<file path="config.mk">
export PLATFORM = asap7
export DESIGN_NAME = plab4_net_router_input_buf_sep
export DESIGN_NICKNAME = d
export VERILOG_FILES = /design/src/rtl/plab4_net_router_input_buf_sep.sv
export SDC_FILE = /design/constraint.sdc
export NUM_CORES = 1
export LEC_CHECK = 0
export BUFFER_PORTS_ARGS = -buffer_cell BUFx2_ASAP7_75t_R
export CORE_ASPECT_RATIO = 0.7
export CORE_UTILIZATION = 60
export CORNER = BC
export CTS_BUF_LIST = BUFx8_ASAP7_75t_R
export CTS_CLUSTER_DIAMETER = 30
export CTS_CLUSTER_SIZE = 16
export DETAILED_ROUTE_END_ITERATION = 16
export GPL_TIMING_DRIVEN = 0
export HOLD_SLACK_MARGIN = 12.0
export PLACE_DENSITY = 0.81
export SYNTH_ARGS = -nofsm -noshare
export SYNTH_HDL_FRONTEND = slang
export SYNTH_SLANG_ARGS = --single-unit
</file>
<file path="constraint.sdc">
# times in ps, capacitances in fF
create_clock -name clk -period 250 [get_ports clk]
set_clock_uncertainty 15 [all_clocks]
set_input_delay 12.5 -clock clk [delete_from_list [all_inputs] [get_ports clk]]
set_output_delay 12.5 -clock clk [all_outputs]
set_load 5 [all_outputs]
</file>
<file path="src/rtl/plab4_net_router_input_buf_sep.sv">
// Router input buffer with two independent per-domain circular queues.
// Each domain has private storage, pointers and count; no bypass from empty.
module plab4_net_router_input_buf_sep #(
  parameter int p_num_routers = 8,
  parameter int p_msg_nbits   = 44,
  parameter int p_dest_lsb    = 34,
  parameter int p_num_entries = 4,
  localparam int c_dest_nbits = $clog2(p_num_routers),
  localparam int c_cnt_nbits  = $clog2(p_num_entries) + 1
) (
  input  logic                    clk,
  input  logic                    reset,
  input  logic                    in_val,
  output logic                    in_rdy,
  input  logic [p_msg_nbits-1:0]  in_msg,
  input  logic                    in_domain,
  output logic                    out_val_d1,
  output logic                    out_val_d2,
  input  logic                    out_rdy_d1,
  input  logic                    out_rdy_d2,
  output logic [p_msg_nbits-1:0]  out_msg_d1,
  output logic [p_msg_nbits-1:0]  out_msg_d2,
  output logic [c_dest_nbits-1:0] dest_d1,
  output logic [c_dest_nbits-1:0] dest_d2,
  output logic [c_cnt_nbits-1:0]  num_free_d1,
  output logic [c_cnt_nbits-1:0]  num_free_d2
);

  localparam int c_ptr_nbits = $clog2(p_num_entries);
  localparam logic [c_cnt_nbits-1:0] c_entries = c_cnt_nbits'(p_num_entries);

  logic [1:0]                        full;
  logic [1:0]                        oval;
  logic [1:0]                        ordy;
  logic [1:0][p_msg_nbits-1:0]       omsg;
  logic [1:0][c_cnt_nbits-1:0]       nfree;

  assign ordy = {out_rdy_d2, out_rdy_d1};

  // Reset overrides acceptance so the reset cycle always looks empty.
  assign in_rdy = reset | (in_domain ? !full[1] : !full[0]);

  for (genvar d = 0; d < 2; d++) begin : g_dom
    logic [p_msg_nbits-1:0] mem_q [p_num_entries];
    logic [c_ptr_nbits-1:0] wptr_q, wptr_d;
    logic [c_ptr_nbits-1:0] rptr_q, rptr_d;
    logic [c_cnt_nbits-1:0] cnt_q, cnt_d;
    logic                   enq;
    logic                   deq;

    assign enq = in_val && in_rdy && !reset && (in_domain == 1'(d));
    assign deq = oval[d] && ordy[d];

    assign full[d]  = (cnt_q == c_entries);
    assign oval[d]  = !reset && (cnt_q != '0);
    assign omsg[d]  = oval[d] ? mem_q[rptr_q] : '0;
    assign nfree[d] = reset ? c_entries : c_entries - cnt_q;

    always_comb begin
      wptr_d = enq ? wptr_q + c_ptr_nbits'(1) : wptr_q;
      rptr_d = deq ? rptr_q + c_ptr_nbits'(1) : rptr_q;
      cnt_d  = cnt_q;
      unique case (1'b1)
        enq && !deq: cnt_d = cnt_q + c_cnt_nbits'(1);
        deq && !enq: cnt_d = cnt_q - c_cnt_nbits'(1);
        default:     cnt_d = cnt_q;
      endcase
    end

    always_ff @(posedge clk) begin
      if (reset) begin
        wptr_q <= '0;
        rptr_q <= '0;
        cnt_q  <= '0;
      end else begin
        wptr_q <= wptr_d;
        rptr_q <= rptr_d;
        cnt_q  <= cnt_d;
      end
    end

    always_ff @(posedge clk) begin
      if (enq) mem_q[wptr_q] <= in_msg;
    end
  end

  assign out_val_d1  = oval[0];
  assign out_val_d2  = oval[1];
  assign out_msg_d1  = omsg[0];
  assign out_msg_d2  = omsg[1];
  assign dest_d1     = omsg[0][p_dest_lsb +: c_dest_nbits];
  assign dest_d2     = omsg[1][p_dest_lsb +: c_dest_nbits];
  assign num_free_d1 = nfree[0];
  assign num_free_d2 = nfree[1];

endmodule

</file>
==> run metrics <==
status=complete, but fails checks; failing checks=setup timing; Ys Warns=1; final hold violations=0; mapped cell area=254 um2; Ports=153; total power=5950 uW; Die Width=26.6 um; total of max-cap violations=0; synth-to-layout area growth=23.7%; Worst setup EP type=output pin; highest clock rate=3680 MHz; CP peak stage delay=40 ps; first-pass GRT wire length=9.43 mm; Hold WS=15.0 ps; Mapped Nets=2039; VDD IR-drop max=8.36 mV; Reg area=108 um2; drt wl/cell=2.44 um; core area=417 um2; Post-DRT Antenna Nets=0; final worst setup slack=-21.9 ps; reg2reg path depth=10; Reg clk slew, reported paths=16 ps; relative slew slack=83.6%; Yosys cell types=31; drt pass-1 iters=6; H-tree Lvls=1; CTS root buf=BUFx8; synthesized flop and latch total=370; gp weighted congestion=0.582; WP data required=223 ps; WP depth=8; CP top delay family=buffers and inverters; syn avg cell area=0.127 um2; vias per inst=7.55; CP bufs+invs=5; DRC=0; commonest non-fill, non-tap cell in the layout=BUFx2; WHS Path Cells=7; Final setup viols=94; Final HPWL DP=4.00 mm; Critical R2R Capture=g_dom[1].mem_q[2][37]; Worst EP arrival=244 ps; starting density of the core=60.8%; CTS tree=built; Final period util=109%; Post-Route WL=6.38 mm; Cell Rows=63; Non-Filler Instances=2613; leakage=0.238 uW; port buffer count=108; crit-path cells=BUFx6f > BUFx12f > BUFx12f > NAND2x1 > OA211x2 > OA21x2 > BUFx3 > BUFx6f; Die Y=19.2 um; path category of the worst min-delay check=input pin to flip-flop; CTS buffer count=27; GRT Overall Usage=14.5%; Post-Syn Instances=1989; critical path startpoint category=flip-flop; CP Class=flip-flop to output pin; CTS max path bufs=3; Fill cells=1932; P per Cell Area=19000 mW/mm2; die area=510 um2; largest net degree at the start of global routing=17; vias post-DR=19736; fin crit period=272 ps; CP max stage cell=DFFHQNx1; crit-path max FO=6; Nets=2537; share of cells above drive strength 1=42.9%; Worst Hold Endpoint=g_dom[1].mem_q[3][8]; footprint of the multi-input gates=118 um2; most frequent cells in the layout=BUFx2, DFFHQNx1, NOR2x1; flop2flop setup slack=8 ps; min-delay src=in_msg[8]; Clock Latency Late Sink=66 ps; GR Overflow Total=0; post-placement cell count=2223; initial DRC count=466; number of global-route vias before repair=17749; Worst R2R Start=g_dom[1].cnt_q[0]; RSZ-0062 raised after global routing=true; n_diodes=0; Sink Count=370; Slew Limit Fails=0; worst slew pin tran=52.6 ps; sequential area share after synthesis=42.5%
[repair_timing]
action,CTS,global route
hold buffers,315,0
resized for setup,372,150
endpoints found under the hold margin,370,0
setup endpoints to repair,96,95
gates cloned,13,6
pin swaps,15,32
setup buffers,13,20
[kinds of logic after synthesis]
kind of cell	synth area share [%]
buf+inv	11.1
compound gates	25.6
simple gates	20.1
xor+xnor	0.696
flops	42.5
[worst reg2reg max path, stage delays in order, from the launching register on]
cell and delay, ps:
DFFHQNx1 39, BUFx6f 16, BUFx3 19, NAND2x2 14, OR3x2 16, BUFx6f 14, AND4x1 26, BUFx6f 18
BUFx12f 19, BUFx6f 19, AO21x2 20
[stage by stage]
step	area, um2	setup WS, ps	setup TNS [ps]	utilization (%)
2_1_floorplan	254	42.3	0	-
5_1_grt	314	-31.0	-2041	75.3
6_report	314	-21.9	-1250	75.3
4_1_cts	306	-20.2	-990	73.4
3_3_place_gp	265	-2.80	-9.39	63.6
3_5_place_dp	265	-2.39	-4.96	63.6
[cell usage after synthesis, drive strengths merged]
library cell  instances  area (um2)
INV                 194        8.51
AND2                 10       0.875
AO31                  2       0.467
AOI21                 3       0.350
OR5                   1       0.117
OR4                   3       0.306
NOR3                  1       0.160
BUF                 201        19.6
OA211               179        20.9
NOR2                271        23.7
AO221                 1       0.146
AND4                  9       0.919
AO21                270        23.8
OA21                136        13.9
OAI21                46        5.37
NAND2               268        23.6
DFFHQN              370         108
AND3                  7       0.744
XNOR2                 6       0.962
XOR2                  5       0.802
OR3                   6       0.554
[how the worst max path moves through the flow]
stage | slack, ps | endpoint | from
global placement | -3 | out_msg_d1[34] | flip-flop
CTS | -20 | out_msg_d1[34] | flip-flop
floorplan | 42 | out_msg_d1[34] | flip-flop
global route | -31 | out_msg_d2[36] | flip-flop
finish | -22 | out_msg_d1[35] | flip-flop
detailed placement | -2 | out_msg_d1[34] | flip-flop
[area by class of cell]
| class | count | area share (%) |
|---|---|---|
| Multi-Input combinational cell | 1224 | 37.6 |
| Sequential cell | 370 | 34.4 |
| Timing Repair Buffer | 473 | 14.5 |
| Buffer | 197 | 7.95 |
| Inverter | 194 | 2.76 |
| Clock buffer | 27 | 1.51 |
| Tap cell | 126 | 1.17 |
| Clock inverter | 2 | 0.144 |
[layer usage]
layer  GRT usage (%)  routed length (um)
M2              36.2                2270
M3              28.7                2930
M4              3.45                 997
M5              2.48                 170
M6                 0                   6
M7                 0                   0
[sequential cells by signal (all words and copies together) (netlist names), named ones only]
| signal | count |
|---|---|
| g_dom.cnt_q | 6 |
| g_dom.wptr_q | 4 |
| g_dom.mem_q | 352 |
| g_dom.rptr_q | 4 |
[report_power, final]
group / internal, uW / switching [uW] / leakage (uW)
clock: 499 / 715 / 0.00434
combinational: 949 / 603 / 0.182
sequential: 2860 / 324 / 0.0519
total: 4310 / 1640 / 0.238
No activity file was read; power rests on OpenSTA's default activity.
